File: src/rtl/multiplicador_algoritmico.sv
// rtl/multiplicador_algoritmico.sv - sequential signed shift-add multiplier, NUM = COC*DEN + RES
//
// Rebuilds a dividend from divider results using the START/DONE handshake of
// Divisor_Algoritmico. A single multiplication takes tamanyo+1 clock edges,
// whatever the operand values.
//
// Optional feature macro: MULT_OVF_EN (adds the OVF output).
//
// Ports:
//   CLK    in   rising-edge clock
//   RSTn   in   asynchronous active-low reset
//   START  in   start request, sampled only in IDLE
//   COC    in   [tamanyo] signed quotient operand
//   DEN    in   [tamanyo] signed divisor operand
//   RES    in   [tamanyo] signed remainder addend
//   NUM    out  [tamanyo] low tamanyo bits of COC*DEN+RES, registered
//   DONE   out  one-cycle completion pulse, registered
//   OVF    out  (MULT_OVF_EN only) full-precision result out of signed range

module multiplicador_algoritmico #(
    parameter int tamanyo = 32
) (
    input  logic               CLK,
    input  logic               RSTn,
    input  logic               START,
    input  logic [tamanyo-1:0] COC,
    input  logic [tamanyo-1:0] DEN,
    input  logic [tamanyo-1:0] RES,
    output logic [tamanyo-1:0] NUM,
    output logic               DONE
`ifdef MULT_OVF_EN
    ,
    output logic               OVF
`endif
);

    localparam int W  = tamanyo;
    localparam int AW = 2 * W + 2;
    localparam int CW = $clog2(W);

    typedef enum logic [1:0] {
        IDLE,
        MUL,
        CORR
    } state_t;

    state_t state, state_next;

    logic [AW-1:0] mcand;
    logic [W:0]    mplier;
    logic [W-1:0]  res_r;
    logic          sign_r;
    logic [AW-1:0] acc;
    logic [CW-1:0] cnt;

    // One extra magnitude bit keeps |-2^(W-1)| exact.
    logic [W:0] coc_ext, den_ext, coc_mag, den_mag;
    assign coc_ext = {COC[W-1], COC};
    assign den_ext = {DEN[W-1], DEN};
    assign coc_mag = COC[W-1] ? ((W+1)'(0) - coc_ext) : coc_ext;
    assign den_mag = DEN[W-1] ? ((W+1)'(0) - den_ext) : den_ext;

    logic last_iter;
    assign last_iter = (cnt == CW'(W - 1));

    // Correction: restore the sign, then add the sign-extended remainder at full width.
    logic [AW-1:0] prod_s;
    logic [AW-1:0] res_sext;
    logic [W-1:0]  num_calc;
    assign prod_s   = sign_r ? (AW'(0) - acc) : acc;
    assign res_sext = {{(AW - W){res_r[W-1]}}, res_r};

`ifdef MULT_OVF_EN
    logic [AW-1:0] full;
    logic          ovf_calc;
    assign full     = prod_s + res_sext;
    assign num_calc = full[W-1:0];
    // In range only if every bit from the result sign bit upward is identical.
    assign ovf_calc = ~((&full[AW-1:W-1]) | ~(|full[AW-1:W-1]));
`else
    assign num_calc = W'(prod_s + res_sext);
`endif

    always_ff @(posedge CLK or negedge RSTn) begin
        if (!RSTn) begin
            state <= IDLE;
        end else begin
            state <= state_next;
        end
    end

    always_comb begin
        state_next = state;
        case (state)
            IDLE:    if (START) state_next = MUL;
            MUL:     if (last_iter) state_next = CORR;
            CORR:    state_next = IDLE;
            default: state_next = IDLE;
        endcase
    end

    always_ff @(posedge CLK or negedge RSTn) begin
        if (!RSTn) begin
            mcand  <= '0;
            mplier <= '0;
            res_r  <= '0;
            sign_r <= 1'b0;
            acc    <= '0;
            cnt    <= '0;
            NUM    <= '0;
            DONE   <= 1'b0;
`ifdef MULT_OVF_EN
            OVF    <= 1'b0;
`endif
        end else begin
            DONE <= 1'b0;
            case (state)
                IDLE: begin
                    if (START) begin
                        mcand  <= {{(W + 1){1'b0}}, coc_mag};
                        mplier <= den_mag;
                        res_r  <= RES;
                        sign_r <= COC[W-1] ^ DEN[W-1];
                        acc    <= '0;
                        cnt    <= '0;
                    end
                end
                MUL: begin
                    if (mplier[0]) acc <= acc + mcand;
                    mcand  <= mcand << 1;
                    mplier <= mplier >> 1;
                    cnt    <= cnt + CW'(1);
                end
                CORR: begin
                    NUM  <= num_calc;
                    DONE <= 1'b1;
`ifdef MULT_OVF_EN
                    OVF  <= ovf_calc;
`endif
                end
                default: ;
            endcase
        end
    end

endmodule

File: config.mk
export PLATFORM = asap7
export DESIGN_NAME = multiplicador_algoritmico
export DESIGN_NICKNAME = d
export VERILOG_FILES = /design/src/rtl/multiplicador_algoritmico.sv
export SDC_FILE = /design/constraint.sdc
export NUM_CORES = 1
export LEC_CHECK = 0
export BUFFER_PORTS_ARGS = -buffer_cell BUFx2_ASAP7_75t_R
export CELL_PAD_IN_SITES_DETAIL_PLACEMENT = 0
export CELL_PAD_IN_SITES_GLOBAL_PLACEMENT = 1
export CORE_ASPECT_RATIO = 1.1
export CORE_MARGIN = 1.2
export CORE_UTILIZATION = 30
export CORNER = TC
export CTS_CLUSTER_DIAMETER = 8
export DETAILED_ROUTE_END_ITERATION = 16
export GPL_ROUTABILITY_DRIVEN = 0
export PLACE_DENSITY = 0.54
export SLEW_MARGIN = 20
export SYNTH_ARGS = -nofsm -noshare
export SYNTH_HDL_FRONTEND = slang
export SYNTH_SLANG_ARGS = --single-unit
File: constraint.sdc
# times in ps, capacitances in fF
create_clock -name CLK -period 460 [get_ports CLK]
set_clock_uncertainty 20 [all_clocks]
set_input_delay 46 -clock CLK [delete_from_list [all_inputs] [get_ports CLK]]
set_output_delay 46 -clock CLK [all_outputs]
set_load 0.5 [all_outputs]
==> impl_metrics.env, run 1 <==
export IMPL_outcome="finished, violations left"
export IMPL_violations="setup timing"
export IMPL_routed_via_count=17130
export IMPL_layout_commonest_cell="BUFx2"
export IMPL_vias_per_cell=6.721
export IMPL_seq_area_frac_synth=0.2857
export IMPL_finalCritPeriodShare=1.033
export IMPL_synth_top_flop_cell="DFFASRHQNx1"
export IMPL_core_area_um2=736.4
export IMPL_antenna_cells_inserted=0
export IMPL_clock_path_buffers=2
export IMPL_setup_viol=18
export IMPL_slew_viol_final=0
export IMPL_p_clk_frac=0.090
export IMPL_tritoncts_num_sinks=169
export IMPL_critical_path_required_ps=503
export IMPL_drive_gt1_frac=0.4908
export IMPL_layout_cells_non_filler=2549
export IMPL_route_antenna_remaining_nets=0
export IMPL_worst_slew_pin_transition_ps=189.7
export IMPL_yosys_warnings=1
export IMPL_dieArea_um2=884.6
export IMPL_internal_power_w=0.003133
export IMPL_detail_route_wl_per_cell_um=2.123
export IMPL_p_leak_nw=218.9
export IMPL_synth_area_um2=224.2
export IMPL_clkSlewWorstSetupHoldPaths_ps=14
export IMPL_total_switching_power_w=0.002269
export IMPL_ir_drop_v=0.005590
export IMPL_wl_m2_um=2341
export IMPL_grt_pass1_vias=16410
export IMPL_floorplan_die_width_um=28.47
export IMPL_dp_slack_ps=-30.42
export IMPL_max_slew_margin=0.4072
export IMPL_grt_start_max_net_pins=64
export IMPL_synth_cell_types=46
export IMPL_final_hold_viol_count=0
export IMPL_synth_async_sr_flop_share=1.000
export IMPL_placement_io_buffers=131
export IMPL_place_area_um2=259.8
export IMPL_stdcell_area_um2=281.6
export IMPL_cap_viol_max_count=0
export IMPL_area_growth_pct=25.57
export IMPL_start_util=0.3045
export IMPL_critPathCaptureType="flop"
export IMPL_grt_pass1_wl_um=8478
export IMPL_postSynthRegisterBits=169
export IMPL_totalWireLength_um=5412
export IMPL_pin_count=132
export IMPL_crit_fanout=6
export IMPL_grt_ovfl_total=0
export IMPL_number_of_nets_in_the_final_layout=2374
export IMPL_cts_max_level=4
export IMPL_critPathArrivalTime_ps=518
export IMPL_fmax_ghz=2.105
export IMPL_final_util=0.3824
export IMPL_fillerInstances=3838
export IMPL_multi_input_comb_area_um2=147.8
export IMPL_period_minus_slack_ps=475.2
export IMPL_regArea_um2=64.06
export IMPL_p_sw_frac=0.4200
export IMPL_drc_errors=0
export IMPL_seq_power_share=0.155
export IMPL_hp_class="in -> reg"
export IMPL_unrepaired_setup_endpoints_after_global_routing="true"
export IMPL_detail_route_first_pass_iterations=4
export IMPL_synthesis_area_per_instance_um2=0.1327
export IMPL_initialDrtViolationCount=267
export IMPL_insertion_delay_ps=84
export IMPL_power_density_nw_per_um2=19190
export IMPL_dr_wl_m4_um=253
export IMPL_rows=105
export IMPL_cts_root_buffer_cell="BUFx8"
export IMPL_die_height_um=31.07
export IMPL_synthesis_instances=1690
export IMPL_tritoncts_clock_tree="built"
export IMPL_total_routing_resource_utilization_after_global_routing=0.07466
export IMPL_post_layout_power_w=0.005403
export IMPL_comb_power_share=0.756
export IMPL_dp_cells=2342
export IMPL_worstSetupPathType="reg -> reg"
export IMPL_route_m3_wl_um=2714
export IMPL_commonest_cells_after_routing_fill_and_taps_aside="BUFx2, AO21x1, BUFx3, DFFASRHQNx1, TIEHIx1"
export IMPL_timing_critical_path_from_type="flop"
export IMPL_postLayoutSetupSlackWorst_ps=-15.17
export IMPL_cts_inserted_buffers=17
export IMPL_hpwl_um=4289
## per-layer routing
| metal | vias to the layer above | share of wire | global-route usage |
|---|---|---|---|
| M5 | 0 | 0.019 | 0.01537 |
| M2 | 9694 | 0.43 | 0.1752 |
| M1 | 6903 | - | - |
| M6 | 0 | 0 | 0 |
| M4 | 74 | 0.047 | 0.01805 |
| M7 | - | 0 | 0 |
| M3 | 462 | 0.50 | 0.1536 |
## power by group through the flow
stage	Clock, W	Combinational [W]	Sequential, W
floorplan	0	0.00323	0.000796
finish	0.000485	0.00408	0.000836
CTS	0.000496	0.00407	0.000839
detailed placement	0	0.00400	0.000846
global placement	0	0.00399	0.000843
global route	0.000511	0.00428	0.000854
## cells in the mapped netlist (6+ instances only)
master / instances / area share
OR4x1: 28 / 0.013
INVx1: 114 / 0.022
NOR2x1: 38 / 0.015
OAI22x1: 21 / 0.014
AOI21x1: 16 / 0.0083
AO221x1: 8 / 0.0052
AND5x1: 13 / 0.0068
AO32x1: 17 / 0.0088
XOR2x2: 69 / 0.049
XNOR2x2: 127 / 0.091
DFFASRHQNx1: 169 / 0.29
OA211x2: 10 / 0.0052
AND2x2: 118 / 0.046
MAJx2: 47 / 0.028
NAND2x1: 83 / 0.032
BUFx2: 106 / 0.034
NAND3x1: 21 / 0.015
AND3x1: 69 / 0.027
OA31x2: 7 / 0.0068
OR5x1: 6 / 0.0031
OA21x2: 112 / 0.051
OA22x2: 6 / 0.0039
OR2x2: 46 / 0.018
AO21x1: 206 / 0.080
OAI21x1: 86 / 0.045
OR3x1: 53 / 0.021
AO31x2: 18 / 0.019
AND4x1: 34 / 0.015
## logic make-up after synthesis
| logic type | synth area share |
|---|---|
| buffers and inverters | 0.05988 |
| AND/OR/NAND/NOR | 0.2168 |
| flip-flops | 0.2857 |
| adder cells (fa/ha/maj) | 0.02932 |
| AO/OA/AOI/OAI | 0.2664 |
| other | 0.0001951 |
| XOR/XNOR | 0.1417 |
## path summary, 6_finish.rpt
check / endpoint / slack, ps / start / depth (start not counted)
max: NUM[31] / -15 / acc[0] / 11
min: mplier[28] / 8 / DEN[28] / 5
max reg2reg: NUM[31] / -15 / acc[0] / 11
min reg2reg: mplier[19] / 36 / mplier[19] / 1
max in group asynchronous: mplier[9] / 338 / RSTn / 5
min in group asynchronous: res_r[25] / 8 / RSTn / 5
## metrics by stage
stage               hold slack (ps)  setup TNS [ps]
floorplan                     4.837          -223.6
global placement              36.14          -246.8
detailed placement            36.22          -283.6
CTS                          0.1505          -123.4
global route                 0.9895          -379.5
finish                        7.803          -100.5
## sequential cells by signal (all words and copies together) (netlist names)
register,flops
res_r,32
cnt,5
DONE,1
mcand,32
mplier,32
sign_r,1
acc,32
NUM,32
state,2
## critical path: stages (launching register included)
cell,delay (ps)
DFFASRHQNx1,63
AND5x2,53
BUFx6f,23
AND5x2,40
AO21x1,23
XNOR2x2,40
XNOR2x2,36
AND4x1,38
AND4x1,40
AOI221x1,26
NAND3x1,25
AO31x2,23
## cell type report
| cell class | instances | share of cell area |
|---|---|---|
| multi-input combinational | 1294 | 0.5249 |
| sequential | 169 | 0.2275 |
| timing repair buffer | 508 | 0.1489 |
| tap | 263 | 0.02724 |
| tie | 169 | 0.02625 |
| clock buffer | 19 | 0.01983 |
| inverter | 114 | 0.01771 |
| clock inverter | 13 | 0.007612 |
## timing repair
| item | CTS | global route |
|---|---|---|
| endpoints found under the hold margin | 135 | 0 |
| hold buffers | 161 | 0 |
| pin swaps | 7 | 22 |
| endpoints found under the setup margin | 20 | 25 |
| setup buffers | 3 | 11 |
Note: power is estimated with default switching activity, not from simulation.
==> run 2, diff against run 1 <==
Settings changed: CORE_UTILIZATION 30 to 45, PLACE_DENSITY 0.54 to 0.76.
==> run 2 against run 1 <==
Effect of this change:
- sequential share of layout area increased by 0.57 points
- global-route usage grew 2.3 points
- clock power increased by 2%
- core utilization rose by 18 points
- design area fell by 2.4%
- the flow still finishes with violations (setup timing)
- highest routed layer unchanged
==> impl_metrics.env, run 2 (synthesis gave the netlist of run 1 again) <==
export IMPL_timing_critical_path_from_type="flop"
export IMPL_floorplan_die_width_um=23.68
export IMPL_hp_class="in -> reg"
export IMPL_regArea_um2=64.06
export IMPL_clkSlewWorstSetupHoldPaths_ps=14
export IMPL_tritoncts_clock_tree="built"
export IMPL_commonest_cells_after_routing_fill_and_taps_aside="BUFx2, AO21x1, BUFx3, DFFASRHQNx1, TIEHIx1"
export IMPL_slowest_delay_ps=62
export IMPL_post_layout_power_w=0.005332
export IMPL_die_height_um=25.81
export IMPL_total_switching_power_w=0.002229
export IMPL_critical_path_cell_chain="AND5x2 -> BUFx6f -> AND5x2 -> AO21x1 -> XNOR2x2 -> XNOR2x2 -> AND4x1 -> AND4x1 -> AOI221x1 -> NAND3x1 -> AO31x2"
export IMPL_pin_count=132
export IMPL_number_of_nets_in_the_final_layout=2329
export IMPL_fmax_ghz=2.152
export IMPL_cp_num_buf_inv=1
export IMPL_stdcell_area_um2=274.7
export IMPL_layout_commonest_cell="BUFx2"
export IMPL_worstSetupPathType="reg -> reg"
export IMPL_outcome="finished, violations left"
export IMPL_timing_critical_path_slowest_stage_cell="DFFASRHQNx1"
export IMPL_insertion_delay_ps=88
export IMPL_setup_viol=5
export IMPL_comb_power_share=0.749
export IMPL_p_sw_frac=0.4180
export IMPL_start_util=0.4551
export IMPL_unrepaired_setup_endpoints_after_global_routing="true"
export IMPL_violations="setup timing"
export IMPL_drc_errors=0
export IMPL_seq_power_share=0.158
export IMPL_routed_via_count=17400
export IMPL_p_clk_frac=0.093
export IMPL_cts_root_buffer_cell="BUFx8"
export IMPL_place_area_um2=254.7
export IMPL_area_growth_pct=22.50
export IMPL_slew_viol_final=0
export IMPL_core_area_um2=492.8
export IMPL_crit_family="simple AND/OR/NAND/NOR gates"
export IMPL_grt_ovfl_total=0
export IMPL_postLayoutSetupSlackWorst_ps=-4.647
export IMPL_route_antenna_remaining_nets=0
export IMPL_total_routing_resource_utilization_after_global_routing=0.09762
export IMPL_grt_start_max_net_pins=50
export IMPL_hpwl_um=3822
export IMPL_placement_io_buffers=131
export IMPL_grt_pass1_wl_um=7916
export IMPL_antenna_cells_inserted=0
export IMPL_detail_route_first_pass_iterations=4
export IMPL_dp_slack_ps=-18.91
export IMPL_rows=86
export IMPL_critPathCaptureType="flop"
export IMPL_fillerInstances=2690
export IMPL_worst_slew_pin_transition_ps=219.3
export IMPL_power_density_nw_per_um2=19410
export IMPL_crit_fanout=5
export IMPL_cts_inserted_buffers=17
export IMPL_multi_input_comb_area_um2=148.0
export IMPL_tritoncts_num_sinks=169
export IMPL_final_util=0.5575
export IMPL_internal_power_w=0.003103
export IMPL_max_slew_margin=0.3146
export IMPL_cap_viol_max_count=0
export IMPL_dieArea_um2=611.3
export IMPL_finalCritPeriodShare=1.010
export IMPL_critical_path_required_ps=504
export IMPL_grt_pass1_vias=16150
export IMPL_period_minus_slack_ps=464.6
export IMPL_clock_path_buffers=2
export IMPL_initialDrtViolationCount=317
export IMPL_vias_per_cell=7.212
export IMPL_drive_gt1_frac=0.4806
export IMPL_p_leak_nw=215.3
export IMPL_detail_route_wl_per_cell_um=2.029
export IMPL_final_hold_viol_count=0
export IMPL_totalWireLength_um=4897
export IMPL_cts_max_level=4
export IMPL_fin_tns_setup_ps=-17.75
export IMPL_ir_drop_v=0.007396
export IMPL_critPathArrivalTime_ps=508
## run 2: power by group through the flow
stage                     registers (W)  logic (W)  clock network [W]
after detailed placement       0.000853    0.00386                  0
after global routing           0.000860    0.00416           0.000515
after floorplan                0.000796    0.00323                  0
after CTS                      0.000844    0.00396           0.000500
after global placement         0.000849    0.00383                  0
final                          0.000843    0.00399           0.000495
## run 2: routing by layer
layer  global-route usage  vias up  routed length [um]
M1                      -     6813                   -
M2                 0.2278     9763                1948
M3                 0.2058      748                2499
M4                0.02078       79                 355
M5                0.01871        0                  94
M6                      0        0                   0
M7                      0        -                   0
## run 2: tightest hold or removal path, delay by kind of cell
family / cells / cell delay [ps]
xor gates and xnor gates: 1 / 22
AOI/OAI and AO/OA: 2 / 34
buffers and inverters: 1 / 17
## run 2: worst paths after layout
| kind | from | endpoint | slack [ps] | cells past startpoint |
|---|---|---|---|---|
| min in group asynchronous | RSTn | NUM[14] | 6 | 4 |
| hold reg to reg | mplier[19] | mplier[19] | 36 | 1 |
| setup / recovery | acc[4] | NUM[31] | -5 | 11 |
| setup reg to reg | acc[4] | NUM[31] | -5 | 11 |
| max in group asynchronous | RSTn | acc[20] | 279 | 5 |
| hold / removal | DEN[27] | mplier[27] | 5 | 4 |
## run 2: final cells by class
| class | count | share of cell area |
|---|---|---|
| sequential | 169 | 0.2332 |
| tap | 172 | 0.01826 |
| clock buffer | 22 | 0.02245 |
| timing repair buffer | 463 | 0.1378 |
| tie | 169 | 0.02691 |
| multi-input combinational | 1294 | 0.5388 |
| clock inverter | 10 | 0.004405 |
| inverter | 114 | 0.01815 |
## run 2: through the flow
step | cells | hold slack [ps]
global placement | 2229 | 36.04
detailed placement | 2229 | 36.75
global route | 2413 | 0.3848
floorplan | 1858 | 4.837
CTS | 2405 | 0.4833
finish | 2413 | 4.846
## run 2: repair_timing
action	CTS	global route
hold endpoints to repair	166	1
setup buffers	14	7
hold buffers	130	1
setup endpoints to repair	18	22
pin swaps	23	20
gates resized for setup	10	9
gates cloned	0	0
==> run 3, diff against run 2 <==
Settings changed: ABC_AREA from default to 1, CORE_MARGIN 1.2 to default, CORE_UTILIZATION 45 to 44, PLACE_DENSITY 0.76 to 0.75.
==> run 3 against run 2 <==
Effect of this change:
- the run still ends with setup timing unresolved
- setup slack worse by 7.5 ps
- critical path depth is 7 higher
- sequential cell count stayed put
- synthesized cell count is 21% higher
- register-to-register slack worse by 8 ps
- synthesized area is 8.9% higher
- design area is 15% higher
- die area is 6.9% higher
- sequential share of layout area is 3.0 points lower
- worst hold slack worse by 2.2 ps
- clock power is 3% lower
- total power is 19% higher
- critical path type unchanged
==> impl_metrics.env, run 3 <==
export IMPL_seq_area_frac_synth=0.2623
export IMPL_synthTopCellsByArea="DFFASRHQNx1, NOR2x1, OAI21x1"
export IMPL_final_hold_viol_count=0
export IMPL_synth_top_flop_cell="DFFASRHQNx1"
export IMPL_commonest_cells_after_routing_fill_and_taps_aside="BUFx2, BUFx3, INVx1, NOR2x1, AO21x1"
export IMPL_layout_commonest_cell="BUFx2"
export IMPL_setup_reg_to_reg_worst_slack_ps=-12
export IMPL_critical_path_required_ps=507
export IMPL_placement_io_buffers=131
export IMPL_start_util=0.4436
export IMPL_synthesis_area_per_instance_um2=0.1196
export IMPL_die_height_um=26.71
export IMPL_slew_viol_final=0
export IMPL_dieArea_um2=653.4
export IMPL_ir_drop_v=0.006173
export IMPL_final_util=0.5714
export IMPL_worst_slew_pin_transition_ps=213.4
export IMPL_pin_count=132
export IMPL_core_area_um2=550.6
export IMPL_total_switching_power_w=0.003051
export IMPL_comb_power_share=0.794
export IMPL_floorplan_die_width_um=24.46
export IMPL_grt_pass1_wl_um=8983
export IMPL_stdcell_area_um2=314.6
export IMPL_p_clk_frac=0.075
export IMPL_rows=91
export IMPL_drc_errors=0
export IMPL_area_growth_pct=28.81
export IMPL_synth_area_um2=244.3
export IMPL_hp_class="in -> reg"
export IMPL_tritoncts_num_sinks=169
export IMPL_cts_root_buffer_cell="BUFx8"
export IMPL_power_density_nw_per_um2=20200
export IMPL_synth_cell_types=42
export IMPL_dp_slack_ps=-28.78
export IMPL_crit_fanout=4
export IMPL_tritoncts_clock_tree="built"
export IMPL_unrepaired_setup_endpoints_after_global_routing="true"
export IMPL_p_leak_nw=243.6
export IMPL_totalWireLength_um=5577
export IMPL_cap_viol_max_count=0
export IMPL_dp_cells=2696
export IMPL_yosys_cell_count_top_type="INVx1"
export IMPL_grt_start_max_net_pins=91
export IMPL_postLayoutSetupSlackWorst_ps=-12.17
export IMPL_synthesis_instances=2043
export IMPL_synth_async_sr_flop_share=1.000
export IMPL_detail_route_first_pass_iterations=4
export IMPL_worstSetupPathType="reg -> reg"
export IMPL_seq_power_share=0.131
export IMPL_critPathArrivalTime_ps=519
export IMPL_insertion_delay_ps=92
export IMPL_antenna_cells_inserted=0
export IMPL_cts_inserted_buffers=17
export IMPL_total_routing_resource_utilization_after_global_routing=0.1076
export IMPL_initialDrtViolationCount=352
export IMPL_yosys_warnings=1
export IMPL_clkSlewWorstSetupHoldPaths_ps=14
export IMPL_ys_top_cells_by_count="INVx1, NOR2x1, AO21x1"
export IMPL_routed_via_count=19570
export IMPL_clock_path_buffers=2
export IMPL_hpwl_um=4515
export IMPL_layout_cells_non_filler=2989
export IMPL_timing_critical_path_from_type="flop"
export IMPL_outcome="finished, violations left"
export IMPL_setup_viol=17
export IMPL_grt_ovfl_total=0
export IMPL_route_antenna_remaining_nets=0
export IMPL_vias_per_cell=6.549
export IMPL_finalCritPeriodShare=1.026
export IMPL_synth_largest_type_area_fraction=0.2623
export IMPL_detail_route_wl_per_cell_um=1.866
export IMPL_place_area_um2=284.1
export IMPL_violations="setup timing"
export IMPL_fmax_ghz=2.118
export IMPL_max_slew_margin=0.3330
export IMPL_period_minus_slack_ps=472.2
export IMPL_p_sw_frac=0.4800
export IMPL_cts_max_level=4
export IMPL_drive_gt1_frac=0.3723
export IMPL_grt_pass1_vias=18720
export IMPL_number_of_nets_in_the_final_layout=2895
export IMPL_critPathCaptureType="flop"
export IMPL_post_layout_power_w=0.006356
export IMPL_netlist_top_cell_by_area="DFFASRHQNx1"
export IMPL_postSynthRegisterBits=169
export IMPL_internal_power_w=0.003305
==> run 3: layer usage <==
metal | up-vias | wire (um) | global-route usage
M1 | 8019 | - | -
M2 | 10840 | 2084 | 0.2343
M3 | 632 | 3073 | 0.2420
M4 | 84 | 325 | 0.02399
M5 | 2 | 91 | 0.01820
M6 | 0 | 1 | 0
M7 | - | 0 | 0
==> run 3: critical path, cell delays in order (launching register included) <==
cell,delay [ps]
DFFASRHQNx1,73
NAND2x1,37
NOR2x1,23
AOI21x1,28
BUFx6f,26
NOR3x2,18
NAND2x2,19
NOR2x1,14
OAI21x1,24
NAND2x2,21
NOR2x2,18
BUFx3,20
AOI21x1,13
BUFx3,23
OAI21x1,14
NOR2x1,16
AOI21x1,14
OAI21x1,11
NAND2x1,16
==> run 3: cells by family after synthesis <==
logic type / share of synthesized area
buf+inv: 0.08231
fa+ha+maj: 0.001671
compound gates: 0.3186
flops: 0.2623
simple gates: 0.2646
xor+xnor: 0.07038
other cells: 0.0001791
==> run 3: worst paths after layout <==
kind                       startpoint         end  cells after the start
min                           COC[25]   mcand[25]                      5
max in group asynchronous        RSTn     NUM[14]                      8
max                           acc[15]     NUM[30]                     18
min in group asynchronous        RSTn   mcand[30]                      6
max reg2reg                   acc[15]     NUM[30]                     18
min reg2reg                mplier[28]  mplier[28]                      1
==> run 3: repair_timing <==
item                                    CTS  global route
pin swaps                                72            55
setup buffers                            38            24
gates resized for setup                  42            15
hold endpoints to repair                136             6
gates cloned                              1             0
endpoints found under the setup margin   20            24
hold buffers                            191             5
==> run 3: cell type report <==
| cell class | instances | area (um2) |
|---|---|---|
| fill | 3055 | 236.0 |
| multi-input combinational | 1492 | 163.2 |
| sequential | 169 | 64.06 |
| timing repair buffer | 652 | 54.65 |
| inverter | 293 | 13.15 |
| tie | 169 | 7.392 |
| clock buffer | 24 | 6.051 |
| tap | 182 | 5.307 |
| clock inverter | 8 | 0.7727 |
==> run 3: metrics by stage <==
stage               hold WS [ps]  setup TNS (ps)
floorplan                  4.837          -723.1
global placement           36.37          -236.5
detailed placement         36.67          -341.7
CTS                      0.06840          -102.4
global route              0.1557          -456.2
finish                     2.663          -109.3
==> run 3: power by group through the flow <==
stage                     Combinational, W  Sequential [W]  Clock, W
final                              0.00504        0.000831  0.000480
after global routing               0.00528        0.000846  0.000500
after CTS                          0.00494        0.000834  0.000484
after detailed placement           0.00466        0.000844         0
after global placement             0.00462        0.000841         0
after floorplan                    0.00356        0.000787         0
